## src/rtl/if_fetch_if.sv

```systemverilog
// Purpose: groups the fetch stage's control inputs, RAM2 data path and IF/ID outputs.
// Latency: none, signal bundle only.
// Backpressure: stall_i and mem_ram2_i from the environment hold or bubble the fetch stage.
//   master: the fetch stage (drives addr_if_o and the IF/ID fields).
//   slave:  the surrounding pipeline / RAM2 controller.
interface if_fetch_if;
    logic        stall_i;
    logic        branch_i;
    logic [15:0] branch_target_i;
    logic        mem_ram2_i;
    logic [15:0] ram2res_i;
    logic [15:0] addr_if_o;
    logic [15:0] inst_o;
    logic [15:0] pc_o;
    logic        valid_o;
    logic        booting_o;

    modport master (
        input  stall_i, branch_i, branch_target_i, mem_ram2_i, ram2res_i,
        output addr_if_o, inst_o, pc_o, valid_o, booting_o
    );

    modport slave (
        output stall_i, branch_i, branch_target_i, mem_ram2_i, ram2res_i,
        input  addr_if_o, inst_o, pc_o, valid_o, booting_o
    );
endinterface

```

## src/rtl/if_fetch.sv

```systemverilog
// Purpose: instruction fetch stage; owns the PC, drives the RAM2 fetch address, fills IF/ID.
// Latency: 1 cycle from PC presented to instruction in IF/ID; 1 bubble per branch or RAM2 conflict.
// Backpressure: stall_i holds PC and IF/ID; mem_ram2_i inserts a bubble and holds the PC.
// Ports: clk, rst (sync, active-high); fif carries stall/branch/conflict controls, the
//        RAM2 read word, the fetch address and the IF/ID instruction/pc/valid plus booting flag.
module if_fetch #(
    parameter logic [15:0] RESET_PC    = 16'h0000,
    parameter logic [15:0] NOP_INST    = 16'h0800,
    parameter int unsigned BOOT_CYCLES = 4
) (
    input  logic       clk,
    input  logic       rst,
    if_fetch_if.master fif
);

    localparam logic [7:0] BOOT_LOAD = 8'(BOOT_CYCLES - 1);

    typedef enum logic {
        S_BOOT = 1'b0,
        S_RUN  = 1'b1
    } state_t;

    state_t      state;
    state_t      state_nxt;
    logic [7:0]  boot_cnt;
    logic [15:0] pc;
    logic [15:0] ifid_inst;
    logic [15:0] ifid_pc;
    logic        ifid_valid;
    logic        booting;

    // State register.
    always_ff @(posedge clk) begin
        if (rst) begin
            state <= S_BOOT;
        end else begin
            state <= state_nxt;
        end
    end

    // Next-state logic: BOOT ends on the cycle the settle counter reads zero.
    always_comb begin
        state_nxt = state;
        case (state)
            S_BOOT:  if (boot_cnt == 8'd0) state_nxt = S_RUN;
            S_RUN:   state_nxt = S_RUN;
            default: state_nxt = S_BOOT;
        endcase
    end

    // Output logic.
    always_comb begin
        booting = 1'b0;
        if (state == S_BOOT) begin
            booting = 1'b1;
        end
    end

    // RAM2 settle counter, only meaningful while in BOOT.
    always_ff @(posedge clk) begin
        if (rst) begin
            boot_cnt <= BOOT_LOAD;
        end else if (state == S_BOOT && boot_cnt != 8'd0) begin
            boot_cnt <= boot_cnt - 8'd1;
        end
    end

    // PC and IF/ID register. Priority: branch flush, stall hold, RAM2 conflict bubble, fetch.
    // A bubble leaves the PC alone so the word that lost RAM2 is refetched next cycle.
    always_ff @(posedge clk) begin
        if (rst) begin
            pc         <= RESET_PC;
            ifid_inst  <= NOP_INST;
            ifid_pc    <= RESET_PC;
            ifid_valid <= 1'b0;
        end else if (state == S_RUN) begin
            if (fif.branch_i) begin
                pc         <= fif.branch_target_i;
                ifid_inst  <= NOP_INST;
                ifid_valid <= 1'b0;
            end else if (fif.stall_i) begin
                pc         <= pc;
            end else if (fif.mem_ram2_i) begin
                ifid_inst  <= NOP_INST;
                ifid_valid <= 1'b0;
            end else begin
                ifid_inst  <= fif.ram2res_i;
                ifid_pc    <= pc;
                ifid_valid <= 1'b1;
                pc         <= pc + 16'd1;
            end
        end
    end

    assign fif.addr_if_o = pc;
    assign fif.inst_o    = ifid_inst;
    assign fif.pc_o      = ifid_pc;
    assign fif.valid_o   = ifid_valid;
    assign fif.booting_o = booting;

endmodule

```

## src/flat_wrapper.sv

```systemverilog
// flat-port wrapper written by rule: the top's interface ports become plain ports
module if_fetch_flat 
#(
    parameter logic [15:0] RESET_PC    = 16'h0000,
    parameter logic [15:0] NOP_INST    = 16'h0800,
    parameter int unsigned BOOT_CYCLES = 4
)
  (clk, rst, fif_stall_i, fif_branch_i, fif_branch_target_i, fif_mem_ram2_i, fif_ram2res_i, fif_addr_if_o, fif_inst_o, fif_pc_o, fif_valid_o, fif_booting_o);
  if_fetch_if fif_i ();
  input  logic clk;
  input  logic rst;
  input wire logic [$bits(fif_i.stall_i)-1:0] fif_stall_i;
  input wire logic [$bits(fif_i.branch_i)-1:0] fif_branch_i;
  input wire logic [$bits(fif_i.branch_target_i)-1:0] fif_branch_target_i;
  input wire logic [$bits(fif_i.mem_ram2_i)-1:0] fif_mem_ram2_i;
  input wire logic [$bits(fif_i.ram2res_i)-1:0] fif_ram2res_i;
  output wire logic [$bits(fif_i.addr_if_o)-1:0] fif_addr_if_o;
  output wire logic [$bits(fif_i.inst_o)-1:0] fif_inst_o;
  output wire logic [$bits(fif_i.pc_o)-1:0] fif_pc_o;
  output wire logic [$bits(fif_i.valid_o)-1:0] fif_valid_o;
  output wire logic [$bits(fif_i.booting_o)-1:0] fif_booting_o;
  assign fif_i.stall_i = fif_stall_i;
  assign fif_i.branch_i = fif_branch_i;
  assign fif_i.branch_target_i = fif_branch_target_i;
  assign fif_i.mem_ram2_i = fif_mem_ram2_i;
  assign fif_i.ram2res_i = fif_ram2res_i;
  assign fif_addr_if_o = fif_i.addr_if_o;
  assign fif_inst_o = fif_i.inst_o;
  assign fif_pc_o = fif_i.pc_o;
  assign fif_valid_o = fif_i.valid_o;
  assign fif_booting_o = fif_i.booting_o;
  if_fetch #(.RESET_PC(RESET_PC), .NOP_INST(NOP_INST), .BOOT_CYCLES(BOOT_CYCLES)) u_core (.clk(clk), .rst(rst), .fif(fif_i));
endmodule
```

## config.mk

```make
export PLATFORM = asap7
export DESIGN_NAME = if_fetch_flat
export DESIGN_NICKNAME = d
export VERILOG_FILES = /design/src/rtl/if_fetch_if.sv /design/src/rtl/if_fetch.sv /design/src/flat_wrapper.sv
export SDC_FILE = /design/constraint.sdc
export NUM_CORES = 1
export LEC_CHECK = 0
export ABC_AREA = 1
export BUFFER_PORTS_ARGS = -buffer_cell BUFx2_ASAP7_75t_R
export CAP_MARGIN = 20
export CELL_PAD_IN_SITES_DETAIL_PLACEMENT = 0
export CELL_PAD_IN_SITES_GLOBAL_PLACEMENT = 1
export CORE_ASPECT_RATIO = 1.5
export CORE_UTILIZATION = 45
export CORNER = BC
export DETAILED_ROUTE_END_ITERATION = 10
export GPL_TIMING_DRIVEN = 1
export HOLD_SLACK_MARGIN = 12.0
export PLACE_DENSITY_LB_ADDON = 0.1
export SLEW_MARGIN = 10
export SYNTH_ARGS = -nofsm -noshare
export SYNTH_HDL_FRONTEND = slang
export SYNTH_SLANG_ARGS = --single-unit
export TNS_END_PERCENT = 5
```

## constraint.sdc

```tcl
# times in ps, capacitances in fF
create_clock -name clk -period 300 [get_ports clk]
set_input_delay 15 -clock clk [delete_from_list [all_inputs] [get_ports clk]]
set_output_delay 15 -clock clk [all_outputs]
set_load 1 [all_outputs]
```

* After elaboration in Yosys (flattened, before gate mapping) *
Index checks and enable logic that the tools add are counted.

word-level totals
  flip-flop bits (word level) = 58
  input bits = 37

cells by class
  add/subtract/negate cells = 2
  equal/unequal tests = 2
  multiplexer cells = 12
  bitwise operators = 4
  reduce and logical (&&, ||, !) cells = 6

operators by type and width
  kind                                                                 count
  16-bit 2-to-1 mux                                                    6
  16-bit by 1-bit adder with 16-bit output (second input constant)     1
  8-bit zero test                                                      1
  8-bit nonzero test                                                   1
  8-bit by 1-bit subtractor with 8-bit output (second input constant)  1
  1-bit 2-to-1 mux                                                     5
  1-bit inverter                                                       4
  4-bit AND reduction                                                  1
  3-bit AND reduction                                                  1
  2-bit by 1-bit != test with 1-bit output (second input constant)     1
  2-bit != test (second input constant)                                1
  1-bit case mux with 2 select lines                                   1
  2-bit AND reduction                                                  1
  1-bit logical AND                                                    1

* Logic depth before layout (Yosys ltp) *
Gate-level depths: netlist (run 1).

  depth in word-level cells = 4
  depth in mapped cells = 8
  mapped depth without buffers = 8

* Worst setup path after synthesis (run 1) *
OpenSTA, ideal clock, no wires.

  path type = flip-flop to flip-flop
  start point = reg u_core.state
  end point = reg u_core.pc[3], in the netlist u_core.fif.addr_if_o[3]
  setup time = 15.1 ps
  data arrival time = 160.6 ps
  slack = 124.3 ps
  stages on the path, launching flop included = 8
  buffers on the path = 0
  period minus slack after synthesis = 175.7 ps
  path through = DFFHQNx1 > NOR2x1 > NAND2x1 > NAND2x2 > INVx2 > AO21x1 > AND2x2 > OA21x2

between the ends
  cells in the longest elaborated chain, start to end = 1

ends and longest elaborated chain
  what                                  RTL line        text
  from (decl)                           if_fetch.sv:23  state_t state;
  from (signal assigned)                if_fetch.sv:37  state <= state_nxt;
  3-bit AND reduction (no source line)  --
  to (signal assigned)                  if_fetch.sv:78  pc <= fif.branch_target_i;
  to (signal assigned)                  if_fetch.sv:82  pc <= pc;
  to (signal assigned)                  if_fetch.sv:90  pc <= pc + 16'd1;
  to (decl)                             if_fetch.sv:26  logic [15:0] pc;

No other way between the ends.
A chain may end at the register's enable or synchronous reset.

* Worst setup path after layout (run 1) *
  start point = reg u_core.state
  end point = reg u_core.ifid_pc[3], in the netlist u_core.fif.pc_o[3]

between the ends
  cells in the longest elaborated chain, start to end = 1

ends and longest elaborated chain
  what                                  RTL line        text
  4-bit AND reduction (no source line)  --
  to (signal assigned)                  if_fetch.sv:88  ifid_pc <= pc;
  to (decl)                             if_fetch.sv:28  logic [15:0] ifid_pc;

No other way between the ends.

==> summary.json, run 1 <==
{
  "die": {
    "dieHeight_um": 14.2,
    "boundaryPins": 87,
    "core_um2": 96.2,
    "die_area_um2": 144,
    "die-width_um": 10.1,
    "initial_utilization_pct": 46.4,
    "fp-row-count": 44
  },
  "synth": {
    "number_of_different_library_cells_in_the_post_synthesis_netlist": 26,
    "synth_compound_area_share_pct": 28.4,
    "synth-seq-cells": 58,
    "mappedNetlistNets": 406,
    "syn_area_um2": 44.6,
    "cells_after_synth": 369,
    "yosys_warnings": 1,
    "synth_xor_xnor_area_share_pct": 1.44,
    "post_synthesis_adder_cell_area_fraction_pct": 0,
    "synthesis.area_per_instance_um2": 0.121,
    "synthSimpleGateAreaFrac_pct": 22.4,
    "largest_family_of_logic_cells_by_synthesized_area": "compound AO/OA/AOI/OAI gates",
    "yosysSeqAreaShare_pct": 37.9
  },
  "drt": {
    "via_total_after_detailed_routing": 3561,
    "m3_wirelength_um": 468,
    "drtAntennaViolNets": 0,
    "detailed_route_iter0_violations": 21,
    "drt-pass1-iter-count": 3,
    "detail_route.wirelength.m2_um": 340,
    "drc": 0,
    "detail_route.vias_per_cell": 5.75,
    "drt_wirelength_um": 949,
    "routedWlPerCell_um": 1.53,
    "m4_wirelength_um": 91
  },
  "worst_hold_path": {
    "hold_path_class": "primary input to register"
  },
  "sta": {
    "final_setup_skew_ps": 2.96,
    "measured_slew_at_the_worst_slew_check_pin_ps": 92.6,
    "fin_crit_sh_pct": 71.0,
    "worst_rel_slew_slack_pct": 71.1,
    "final-max-slew-violation-count": 0,
    "final-setup-viol-count": 0,
    "totalNegativeSetupSlack_ps": 0,
    "setup_repair_after_global_routing_missed_its_margin": "false",
    "finalHoldViolations": 0,
    "finalCriticalPeriod_ps": 213,
    "fmaxAchievable_mhz": 4700,
    "final.hold.worst_slack_ps": 17.5
  },
  "clock_network": {
    "numClockSinks": 58,
    "ctsHtreeMaxLevel": 3,
    "clock_tree.buffer_depth": 2,
    "clock_latency_ps": 45,
    "clk_root_buffer_cell": "BUFx4",
    "worst_setup_hold_path_clk_slew_ps": 15,
    "cts-buffers-inserted": 9,
    "tritoncts": "built"
  },
  "worst_setup_path": {
    "critPathSlowestCell": "INVx1",
    "cp_slowest_stage_delay_ps": 60,
    "required_time_worst_endpoint_ps": 336,
    "cp_max_fo": 34,
    "setup.worst_path.class": "register to register",
    "critical_path.cell_chain": "NOR2x1, AND2x2, INVx1, OA21x2",
    "end_kind": "register",
    "timing.critical_path.arrival_ps": 249,
    "cp_launch_type": "register",
    "crit_buf_inv": 1,
    "worst_path_dominant_cell_family": "simple AND/OR/NAND/NOR gates"
  },
  "final_layout": {
    "final_nets": 564,
    "post_route_cells_drive_above_1_share_pct": 50.8,
    "finalNonFillerCells": 619,
    "antenna-diode-count": 0,
    "mostFrequentLayoutCells": "BUFx2 (161), INVx1 (70), DFFHQNx1 (58), OA21x2 (48), NAND2x1 (42)",
    "filler_instances": 595,
    "final_common_cell": "BUFx2",
    "area_growth_pct": 33.6
  },
  "power_and_ir_drop": {
    "power_density_mw_per_mm2": 12500,
    "vdd.ir_drop.worst_uv": 2840,
    "fin_total_pwr_mw": 0.747,
    "p_leak_nw": 39.0
  },
  "placed_design": {
    "port_buffers": 86,
    "place.detailed.hpwl_um": 675,
    "placed_cells": 531,
    "gpl.final_weighted_congestion": 0.524
  },
  "global_routing": {
    "maximum_number_of_pins_on_one_net_before_global_route_repair": 35,
    "grtUsageTotal_pct": 8.60,
    "grt_pass1_wl_mm": 1.55,
    "grt_overflow": 0,
    "first_global_vias": 3533
  },
  "run_status": {
    "outcome": "completed"
  },
  "job": {
    "drv_cap": 0
  }
}
[final timing paths]
check                                  start                                    to  slack (ps)  cells past startpoint
max                  u_core.state$_SDFF_PP0_       u_core.fif.pc_o[3]$_SDFFE_PP0P_          87                      4
min                   fif_branch_target_i[1]  u_core.fif.addr_if_o[1]$_SDFFE_PP0P_          17                      6
max reg2reg          u_core.state$_SDFF_PP0_       u_core.fif.pc_o[3]$_SDFFE_PP0P_          87                      4
min reg2reg  u_core.boot_cnt[1]$_SDFFE_PP1P_       u_core.boot_cnt[1]$_SDFFE_PP1P_          45                      3
[synthesized netlist by cell type (all sizes together)]
master / n / area (um2)
NOR2: 27 / 2.36
NOR3: 1 / 0.160
AO22: 16 / 2.10
AND3: 3 / 0.379
AOI221: 1 / 0.204
AO21: 7 / 0.612
NAND2: 45 / 4.11
AND2: 31 / 2.83
OAI21: 13 / 1.52
DFFHQN: 58 / 16.9
XOR2: 4 / 0.642
OA211: 4 / 0.467
INV: 72 / 3.22
NAND3: 1 / 0.160
OAI22: 1 / 0.146
AOI211: 3 / 0.525
BUF: 15 / 1.15
OA21: 48 / 4.90
AOI21: 19 / 2.22
[registers in the layout (all words and copies together) (netlist names)]
| signal | count |
|---|---|
| u_core.fif.valid_o | 1 |
| u_core.boot_cnt | 8 |
| u_core.fif.inst_o | 16 |
| u_core.state | 1 |
| u_core.fif.pc_o | 16 |
| u_core.fif.addr_if_o | 16 |
[kinds of logic after synthesis]
group	after synthesis
and+or+nand+nor	108
xor gates and xnor gates	4
buffers and inverters	87
DFF	58
AOI/OAI and AO/OA	112
[worst register-to-register path, stage delays in order, from the launching register on]
cell	delay [ps]
DFFHQNx1	51
NOR2x1	17
AND2x2	46
INVx1	61
OA21x2	30
[final cells by class]
type	count	area (um2)	share of cell area, %
inverter	72	3.22	5.41
timing repair buffer	162	11.9	19.9
sequential	58	16.9	28.4
clock buffer	14	1.65	2.76
clock inverter	1	0.0729	0.122
multi-input combinational	224	23.3	39.1
tap	88	2.57	4.31
[what timing repair did]
item,CTS,global route
setup buffers,0,0
endpoints found under the hold margin,36,1
hold buffers,72,1
resized for setup,0,0
[stage by stage]
stage	cell area [um2]	util [%]	worst slack (ps)
after detailed placement	52.6	54.6	82.0
after global routing	59.6	61.9	76.2
final	59.6	61.9	87.1
after floorplan	44.6	-	124
after global placement	52.6	54.6	82.8
after CTS	59.5	61.9	85.4
[routing by layer]
layer,GRT usage (%),vias to the layer above,share of wire [%]
M6,0,0,0
M5,3.71,0,5.2
M1,-,1481,-
M4,3.14,51,9.6
M7,0,-,0
M2,16.7,1851,36
M3,18.2,178,49
[power by group]
part	switching (mW)	leakage, nW	internal (mW)
combinational	0.0876	28.1	0.0840
clock	0.107	1.36	0.134
sequential	0.0138	9.47	0.320
No activity file was read; power rests on OpenSTA's default activity.
==> run 2: changes to the inputs <==
--- a/config.mk
+++ b/config.mk
@@ -11,7 +11,7 @@
 export CELL_PAD_IN_SITES_DETAIL_PLACEMENT = 0
 export CELL_PAD_IN_SITES_GLOBAL_PLACEMENT = 1
 export CORE_ASPECT_RATIO = 1.5
-export CORE_UTILIZATION = 45
+export CORE_UTILIZATION = 37
 export CORNER = BC
 export DETAILED_ROUTE_END_ITERATION = 10
 export GPL_TIMING_DRIVEN = 1
==> constraint.sdc (replaced) <==
# times in ps, capacitances in fF
create_clock -name clk -period 190 [get_ports clk]
set_input_delay 9.5 -clock clk [delete_from_list [all_inputs] [get_ports clk]]
set_output_delay 9.5 -clock clk [all_outputs]
set_load 1 [all_outputs]
==> run 2 against run 1 <==
Net effect:
- setup slack got worse by 78 ps
- sequential share of layout area fell by 1.5 points
- critical path type unchanged
- largest power group unchanged
- sequential power rose by 57%
- clock skew fell by 0.50 ps
- cell count rose by 7.3%
==> summary.json, run 2 (synthesis gave the netlist of run 1 again) <==
{
  "run_status": {
    "outcome": "completed"
  },
  "worst_hold_path": {
    "hold_path_class": "primary input to register",
    "worst_hold_path.num_cells": {"value": 4, "change": "-2"},
    "hold_start": "rst"
  },
  "drt": {
    "drtAntennaViolNets": {"value": 0, "change": "unchanged"},
    "drc": {"value": 0, "change": "unchanged"},
    "drt_wirelength": {"value": 971, "unit": "um", "change": "+2.3%"},
    "routedWlPerCell": {"value": 1.46, "unit": "um", "change": "-4.6%"},
    "via_total_after_detailed_routing": {"value": 3666, "change": "+2.9%"},
    "detail_route.vias_per_cell": {"value": 5.52, "change": "-4.0%"},
    "drt-pass1-iter-count": {"value": 3, "change": "unchanged"},
    "detailed_route_iter0_violations": {"value": 65, "change": "+210%"}
  },
  "clock_network": {
    "clock_latency": {"value": 46, "unit": "ps", "change": "about the same"},
    "numClockSinks": {"value": 58, "change": "unchanged"},
    "worst_setup_hold_path_clk_slew": {"value": 16, "unit": "ps", "change": "about the same"},
    "clk_root_buffer_cell": "BUFx4",
    "cts-buffers-inserted": {"value": 9, "change": "unchanged"},
    "post-cts-setup-buffers": {"value": 0, "change": "unchanged"},
    "clock_tree.buffer_depth": {"value": 2, "change": "unchanged"},
    "tritoncts": "built",
    "ctsHtreeMaxLevel": {"value": 3, "change": "unchanged"}
  },
  "worst_setup_path": {
    "timing.critical_path.arrival": {"value": 223, "unit": "ps", "change": "-26 ps"},
    "required_time_worst_endpoint": {"value": 232, "unit": "ps", "change": "-104 ps"},
    "cp_max_fo": {"value": 16, "change": "-53%"},
    "worstRegToRegCells": {"value": 8, "change": "+4"},
    "setup.worst_path.class": "register to register",
    "rr_startpoint": "u_core.state$_SDFF_PP0_",
    "setup.worst_path.start": "u_core.state$_SDFF_PP0_",
    "cp_launch_type": "register",
    "end_kind": "register"
  },
  "die": {
    "boundaryPins": {"value": 87, "change": "unchanged"},
    "die_area": {"value": 169, "unit": "um2", "change": "+18%"},
    "die-width": {"value": 11.0, "unit": "um", "change": "+8.3%"},
    "initial_utilization": {"value": 37.8, "unit": "%", "change": "-8.5 points"},
    "dieHeight": {"value": 15.4, "unit": "um", "change": "+8.8%"},
    "fp-row-count": {"value": 49, "change": "+11%"},
    "core": {"value": 118, "unit": "um2", "change": "+22%"}
  },
  "placed_design": {
    "gpl.final_weighted_congestion": {"value": 0.513, "change": "-2.1%"},
    "place.detailed.hpwl": {"value": 709, "unit": "um", "change": "+5.1%"},
    "port_buffers": {"value": 86, "change": "unchanged"}
  },
  "power_and_ir_drop": {
    "p_sw_share": {"value": 27.6, "unit": "%", "change": "-0.35 points"},
    "share_clk_of_total_power": {"value": 35.3, "unit": "%", "change": "+3.0 points"},
    "vdd.ir_drop.worst": {"value": 6830, "unit": "uV", "change": "+140%"},
    "p_comb_share": {"value": 23.0, "unit": "%", "change": "about the same"},
    "internal_pwr_total": {"value": 0.912, "unit": "mW", "change": "+69%"},
    "p_leak": {"value": 42.2, "unit": "nW", "change": "+8.2%"},
    "p_seq_share": {"value": 41.7, "unit": "%", "change": "-3.0 points"},
    "total_switching_power": {"value": 0.348, "unit": "mW", "change": "+67%"},
    "power_density": {"value": 20000, "unit": "mW/mm2", "change": "+60%"}
  },
  "global_routing": {
    "grt_pass1_wl": {"value": 1.65, "unit": "mm", "change": "+6.4%"},
    "maximum_number_of_pins_on_one_net_before_global_route_repair": {"value": 27, "change": "-23%"},
    "grt_overflow": {"value": 0, "change": "unchanged"},
    "first_global_vias": {"value": 3750, "change": "+6.1%"},
    "grtUsageTotal": {"value": 7.40, "unit": "%", "change": "-1.2 points"}
  },
  "sta": {
    "measured_slew_at_the_worst_slew_check_pin": {"value": 66.7, "unit": "ps", "change": "-25.8 ps"},
    "fin_crit_sh": {"value": 95.4, "unit": "%", "change": "+24 points"},
    "final-setup-viol-count": {"value": 0, "change": "unchanged"},
    "finalCriticalPeriod": {"value": 181, "unit": "ps", "change": "-31.7 ps"},
    "final_setup_skew": {"value": 2.46, "unit": "ps", "change": "-0.497 ps"},
    "finalHoldViolations": {"value": 0, "change": "unchanged"},
    "totalNegativeSetupSlack": {"value": 0, "unit": "ps", "change": "unchanged"},
    "worst_rel_slew_slack": {"value": 79.1, "unit": "%", "change": "+8.1 points"},
    "final-max-slew-violation-count": {"value": 0, "change": "unchanged"},
    "setup_repair_after_global_routing_missed_its_margin": "false",
    "fmaxAchievable": {"value": 5520, "unit": "MHz", "change": "+17%"}
  },
  "final_layout": {
    "area_growth_pct": 41.1,
    "filler_instances": {"value": 681, "change": "+14%"},
    "final_common_cell": "BUFx2",
    "final_nets": {"value": 598, "change": "+6.0%"},
    "mostFrequentLayoutCells": "BUFx2 (182), INVx1 (70), DFFHQNx1 (57), OA21x2 (48), NAND2x1 (41)",
    "post_route_cells_drive_above_1_share": {"value": 54.2, "unit": "%", "change": "+3.4 points"},
    "layout.core_utilization": {"value": 53.4, "unit": "%", "change": "-8.5 points"},
    "antenna-diode-count": {"value": 0, "change": "unchanged"}
  },
  "job": {
    "drv_cap": {"value": 0, "change": "unchanged"}
  }
}
run 2: cell count changes in the layout (fill, tap and decap cells not counted), sizes merged:
cell / delta
INV: +1
BUF: +34
run 2: power groups by stage:
stage	clock (mW)	combinational, mW	sequential (mW)
floorplan	0	0.196	0.542
global placement	0	0.254	0.542
detailed placement	0	0.255	0.542
CTS	0.449	0.292	0.526
global route	0.465	0.304	0.527
finish	0.445	0.289	0.526
run 2: stage by stage:
step | total power [mW] | cell area, um2 | setup slack, ps | hold slack, ps | cells
5_1_grt | 1.30 | 63.0 | 0.298 | 12.6 | 664
3_3_place_gp | 0.796 | 53.8 | 12.6 | 31.5 | 552
4_1_cts | 1.27 | 62.8 | 4.51 | 12.1 | 663
2_1_floorplan | 0.738 | 44.6 | 14.3 | 15.5 | 369
6_report | 1.26 | 63.0 | 8.79 | 13.2 | 664
3_5_place_dp | 0.798 | 53.8 | 11.3 | 32.2 | 552
run 2: metal layers:
layer	track usage [%]	vias to the layer above	wire, um
M1	-	1550	-
M2	15.2	1926	394
M3	15.3	138	481
M4	2.31	52	49
M5	3.09	0	45
M6	0	0	0
M7	0	-	0
run 2: what timing repair did:
item | in CTS | in global routing
hold buffers | 95 | 1
endpoints found under the hold margin | 41 | 1
endpoints found under the setup margin | 0 | 5
gates resized for setup | 0 | 2
run 2: area by class of cell:
cell class | instances | area (um2) | area share (%)
inverter | 72 | 3.22 | 5.12
clock inverter | 2 | 0.146 | 0.232
clock buffer | 14 | 1.94 | 3.08
tap | 98 | 2.86 | 4.54
sequential | 58 | 16.9 | 26.9
timing repair buffer | 196 | 14.5 | 23.0
multi-input combinational | 224 | 23.4 | 37.1
run 2: final timing paths:
path / slack (ps) / end
setup / recovery: 9 / u_core.fif.addr_if_o[15]$_SDFFE_PP0P_
hold / removal: 13 / u_core.boot_cnt[6]$_SDFFE_PP0P_
setup reg to reg: 9 / u_core.fif.addr_if_o[15]$_SDFFE_PP0P_
hold reg to reg: 45 / u_core.boot_cnt[1]$_SDFFE_PP1P_
run 2: worst max-delay path, stage by stage, from the launching register on:
cell      delay (ps)
DFFHQNx2          51
INVx1             14
NAND2x1           11
NAND2x2           27
INVx2             10
BUFx3             21
NAND2x1           12
AOI21x1            9
BUFx2             16
==> run 3: changes to the inputs <==
--- a/config.mk
+++ b/config.mk
@@ -8,7 +8,7 @@
 export ABC_AREA = 1
 export BUFFER_PORTS_ARGS = -buffer_cell BUFx2_ASAP7_75t_R
 export CAP_MARGIN = 20
-export CELL_PAD_IN_SITES_DETAIL_PLACEMENT = 0
+export CELL_PAD_IN_SITES_DETAIL_PLACEMENT = 1
 export CELL_PAD_IN_SITES_GLOBAL_PLACEMENT = 1
 export CORE_ASPECT_RATIO = 1.5
 export CORE_UTILIZATION = 37
==> run 3 against run 2 <==
Net effect:
- register-to-register slack lost 2 ps
- largest power group unchanged
- clock skew grew 1.1 ps
- die area is the same
- sequential power is essentially flat
- critical path depth shrank 2
- hold slack lost 2.2 ps
- largest cell class unchanged
- critical path type unchanged
==> summary.json, run 3 (synthesis gave the netlist of run 1 again) <==
{
  "drt": {
    "routedWlPerCell": {"value": 1.62, "unit": "um", "change": "+11%"},
    "drc": {"value": 0, "change": "unchanged"},
    "via_total_after_detailed_routing": {"value": 3636, "change": "-0.82%"},
    "drtAntennaViolNets": {"value": 0, "change": "unchanged"},
    "detail_route.vias_per_cell": {"value": 5.49, "change": "-0.52%"},
    "detailed_route_iter0_violations": {"value": 49, "change": "-25%"},
    "drt_wirelength": {"value": 1.07, "unit": "mm", "change": "+10%"},
    "drt-pass1-iter-count": {"value": 4, "change": "+1"}
  },
  "sta": {
    "setup_repair_after_global_routing_missed_its_margin": "false",
    "final-max-slew-violation-count": {"value": 0, "change": "unchanged"},
    "final_setup_skew": {"value": 3.54, "unit": "ps", "change": "+1.08 ps"},
    "finalHoldViolations": {"value": 0, "change": "unchanged"},
    "fmaxAchievable": {"value": 5460, "unit": "MHz", "change": "-1.0%"},
    "finalCriticalPeriod": {"value": 183, "unit": "ps", "change": "+1.87 ps"},
    "fin_ws": {"value": 6.91, "unit": "ps", "change": "-1.87 ps"},
    "measured_slew_at_the_worst_slew_check_pin": {"value": 67.8, "unit": "ps", "change": "+1.05 ps"},
    "final-setup-viol-count": {"value": 0, "change": "unchanged"},
    "fin_crit_sh": {"value": 96.4, "unit": "%", "change": "+0.99 points"},
    "worst_rel_slew_slack": {"value": 78.8, "unit": "%", "change": "-0.33 points"},
    "totalNegativeSetupSlack": {"value": 0, "unit": "ps", "change": "unchanged"}
  },
  "clock_network": {
    "ctsHtreeMaxLevel": {"value": 3, "change": "unchanged"},
    "numClockSinks": {"value": 58, "change": "unchanged"},
    "worst_setup_hold_path_clk_slew": {"value": 16, "unit": "ps", "change": "about the same"},
    "clk_root_buffer_cell": "BUFx4",
    "clock_latency": {"value": 47, "unit": "ps", "change": "+2 ps"},
    "tritoncts": "built",
    "postCtsResizedCells": {"value": 0, "change": "unchanged"},
    "clock_tree.buffer_depth": {"value": 2, "change": "unchanged"},
    "cts-buffers-inserted": {"value": 9, "change": "unchanged"}
  },
  "worst_hold_path": {
    "hold_start": "rst",
    "hold_path_class": "primary input to register",
    "worst_hold_path.num_cells": {"value": 4, "change": "unchanged"}
  },
  "worst_setup_path": {
    "timing.critical_path.arrival": {"value": 221, "unit": "ps", "change": "-2 ps"},
    "setup.worst_path.start": "u_core.state$_SDFF_PP0_",
    "cp_max_fo": {"value": 16, "change": "unchanged"},
    "cp_launch_type": "register",
    "end_kind": "register",
    "worstRegToRegCells": {"value": 6, "change": "-2"},
    "setup.worst_path.class": "register to register",
    "required_time_worst_endpoint": {"value": 228, "unit": "ps", "change": "-4 ps"},
    "rr_startpoint": "u_core.state$_SDFF_PP0_"
  },
  "power_and_ir_drop": {
    "total_switching_power": {"value": 0.351, "unit": "mW", "change": "+0.86%"},
    "p_leak": {"value": 41.9, "unit": "nW", "change": "-0.70%"},
    "internal_pwr_total": {"value": 0.911, "unit": "mW", "change": "-0.13%"},
    "p_comb_share": {"value": 23.0, "unit": "%", "change": "about the same"},
    "share_clk_of_total_power": {"value": 35.3, "unit": "%", "change": "about the same"},
    "fin_total_pwr": {"value": 1.26, "unit": "mW", "change": "+0.15%"},
    "power_density": {"value": 20100, "unit": "mW/mm2", "change": "+0.50%"},
    "p_sw_share": {"value": 27.8, "unit": "%", "change": "+0.20 points"},
    "vdd.ir_drop.worst": {"value": 4930, "unit": "uV", "change": "-28%"},
    "p_seq_share": {"value": 41.7, "unit": "%", "change": "about the same"}
  },
  "final_layout": {
    "finalNonFillerCells": {"value": 662, "change": "-0.30%"},
    "layout.core_utilization": {"value": 53.2, "unit": "%", "change": "-0.19 points"},
    "mostFrequentLayoutCells": "BUFx2 (180), INVx1 (70), DFFHQNx1 (58), OA21x2 (48), NAND2x1 (42)",
    "antenna-diode-count": {"value": 0, "change": "unchanged"},
    "post_route_cells_drive_above_1_share": {"value": 53.7, "unit": "%", "change": "-0.52 points"},
    "final_nets": {"value": 596, "change": "-0.33%"},
    "area_growth_pct": 40.7,
    "area_of_the_multi_input_gates": {"value": 23.3, "unit": "um2", "change": "-0.25%"},
    "final_common_cell": "BUFx2",
    "sequential_cell_area_in_the_final_layout": {"value": 16.9, "unit": "um2", "change": "about the same"},
    "filler_instances": {"value": 941, "change": "+38%"}
  },
  "placed_design": {
    "dp_slack": {"value": 9.35, "unit": "ps", "change": "-1.94 ps"},
    "gpl.final_weighted_congestion": {"value": 0.513, "change": "unchanged"},
    "placed_cells": {"value": 552, "change": "unchanged"},
    "place.detailed.hpwl": {"value": 748, "unit": "um", "change": "+5.5%"},
    "port_buffers": {"value": 86, "change": "unchanged"}
  },
  "die": {
    "dieHeight": {"value": 15.4, "unit": "um", "change": "unchanged"},
    "die_area": {"value": 169, "unit": "um2", "change": "unchanged"},
    "die-width": {"value": 11.0, "unit": "um", "change": "unchanged"},
    "fp-row-count": {"value": 49, "change": "unchanged"},
    "core": {"value": 118, "unit": "um2", "change": "unchanged"},
    "initial_utilization": {"value": 37.8, "unit": "%", "change": "unchanged"},
    "boundaryPins": {"value": 87, "change": "unchanged"}
  },
  "global_routing": {
    "grt_pass1_wl": {"value": 1.78, "unit": "mm", "change": "+7.9%"},
    "grt_overflow": {"value": 0, "change": "unchanged"},
    "first_global_vias": {"value": 3859, "change": "+2.9%"},
    "maximum_number_of_pins_on_one_net_before_global_route_repair": {"value": 27, "change": "unchanged"},
    "grtUsageTotal": {"value": 8.08, "unit": "%", "change": "+0.68 points"}
  },
  "job": {
    "drv_cap": {"value": 0, "change": "unchanged"}
  },
  "run_status": {
    "outcome": "completed"
  }
}
-- run 3: cell types whose count changed in the layout (fill, tap and decap cells not counted) --
cell,change
BUFx2,-2
DFFHQNx1,+1
DFFHQNx2,-1
NAND2x1,+1
NAND2x2,-1
-- run 3: power by group through the flow --
stage / Combinational [mW] / Sequential (mW) / Clock, mW
final: 0.291 / 0.526 / 0.445
after global routing: 0.306 / 0.527 / 0.466
after CTS: 0.291 / 0.526 / 0.448
after detailed placement: 0.256 / 0.543 / 0
after global placement: 0.254 / 0.542 / 0
after floorplan: 0.196 / 0.542 / 0
-- run 3: routing by layer --
| layer | vias up | share of wire, % | wire length [um] | GRT usage (%) |
|---|---|---|---|---|
| M5 | 0 | 4.5 | 48 | 3.23 |
| M6 | 0 | 0 | 0 | 0 |
| M3 | 119 | 51 | 547 | 16.7 |
| M7 | - | 0 | 0 | 0 |
| M4 | 52 | 4.8 | 51 | 2.26 |
| M1 | 1546 | - | - | - |
| M2 | 1919 | 39 | 423 | 17.0 |
-- run 3: area by class of cell --
cell class	count	area share, %
multi-input combinational	224	37.2
sequential	58	27.0
timing repair buffer	194	22.9
inverter	72	5.13
tap	98	4.55
clock buffer	14	3.09
clock inverter	2	0.232
-- run 3: through the flow --
step / hold WS [ps] / instance area (um2)
after global routing: 12.3 / 62.8
after CTS: 12.3 / 62.5
after detailed placement: 31.1 / 53.8
final: 10.9 / 62.8
after global placement: 31.5 / 53.8
after floorplan: 15.5 / 44.6
-- run 3: worst paths after layout --
kind	end	slack [ps]
worst min-delay path	u_core.boot_cnt[6]$_SDFFE_PP0P_	11
worst max register to register	u_core.fif.addr_if_o[4]$_SDFFE_PP0P_	7
worst max-delay path	u_core.fif.addr_if_o[4]$_SDFFE_PP0P_	7
worst min register to register	u_core.boot_cnt[1]$_SDFFE_PP1P_	46
-- run 3: worst max-delay path, cell delays in order, from the launching register on --
cell and delay [ps]:
DFFHQNx1 52, NOR2x1 18, NAND2x1 15, NAND2x2 22, OA211x2 38, AOI211x1 10
BUFx2 16
-- run 3: timing repair --
action                                 in CTS  in global routing
endpoints found under the hold margin      41                  2
setup endpoints to repair                   0                  1
setup buffers                               0                  0
hold buffers                               91                  3
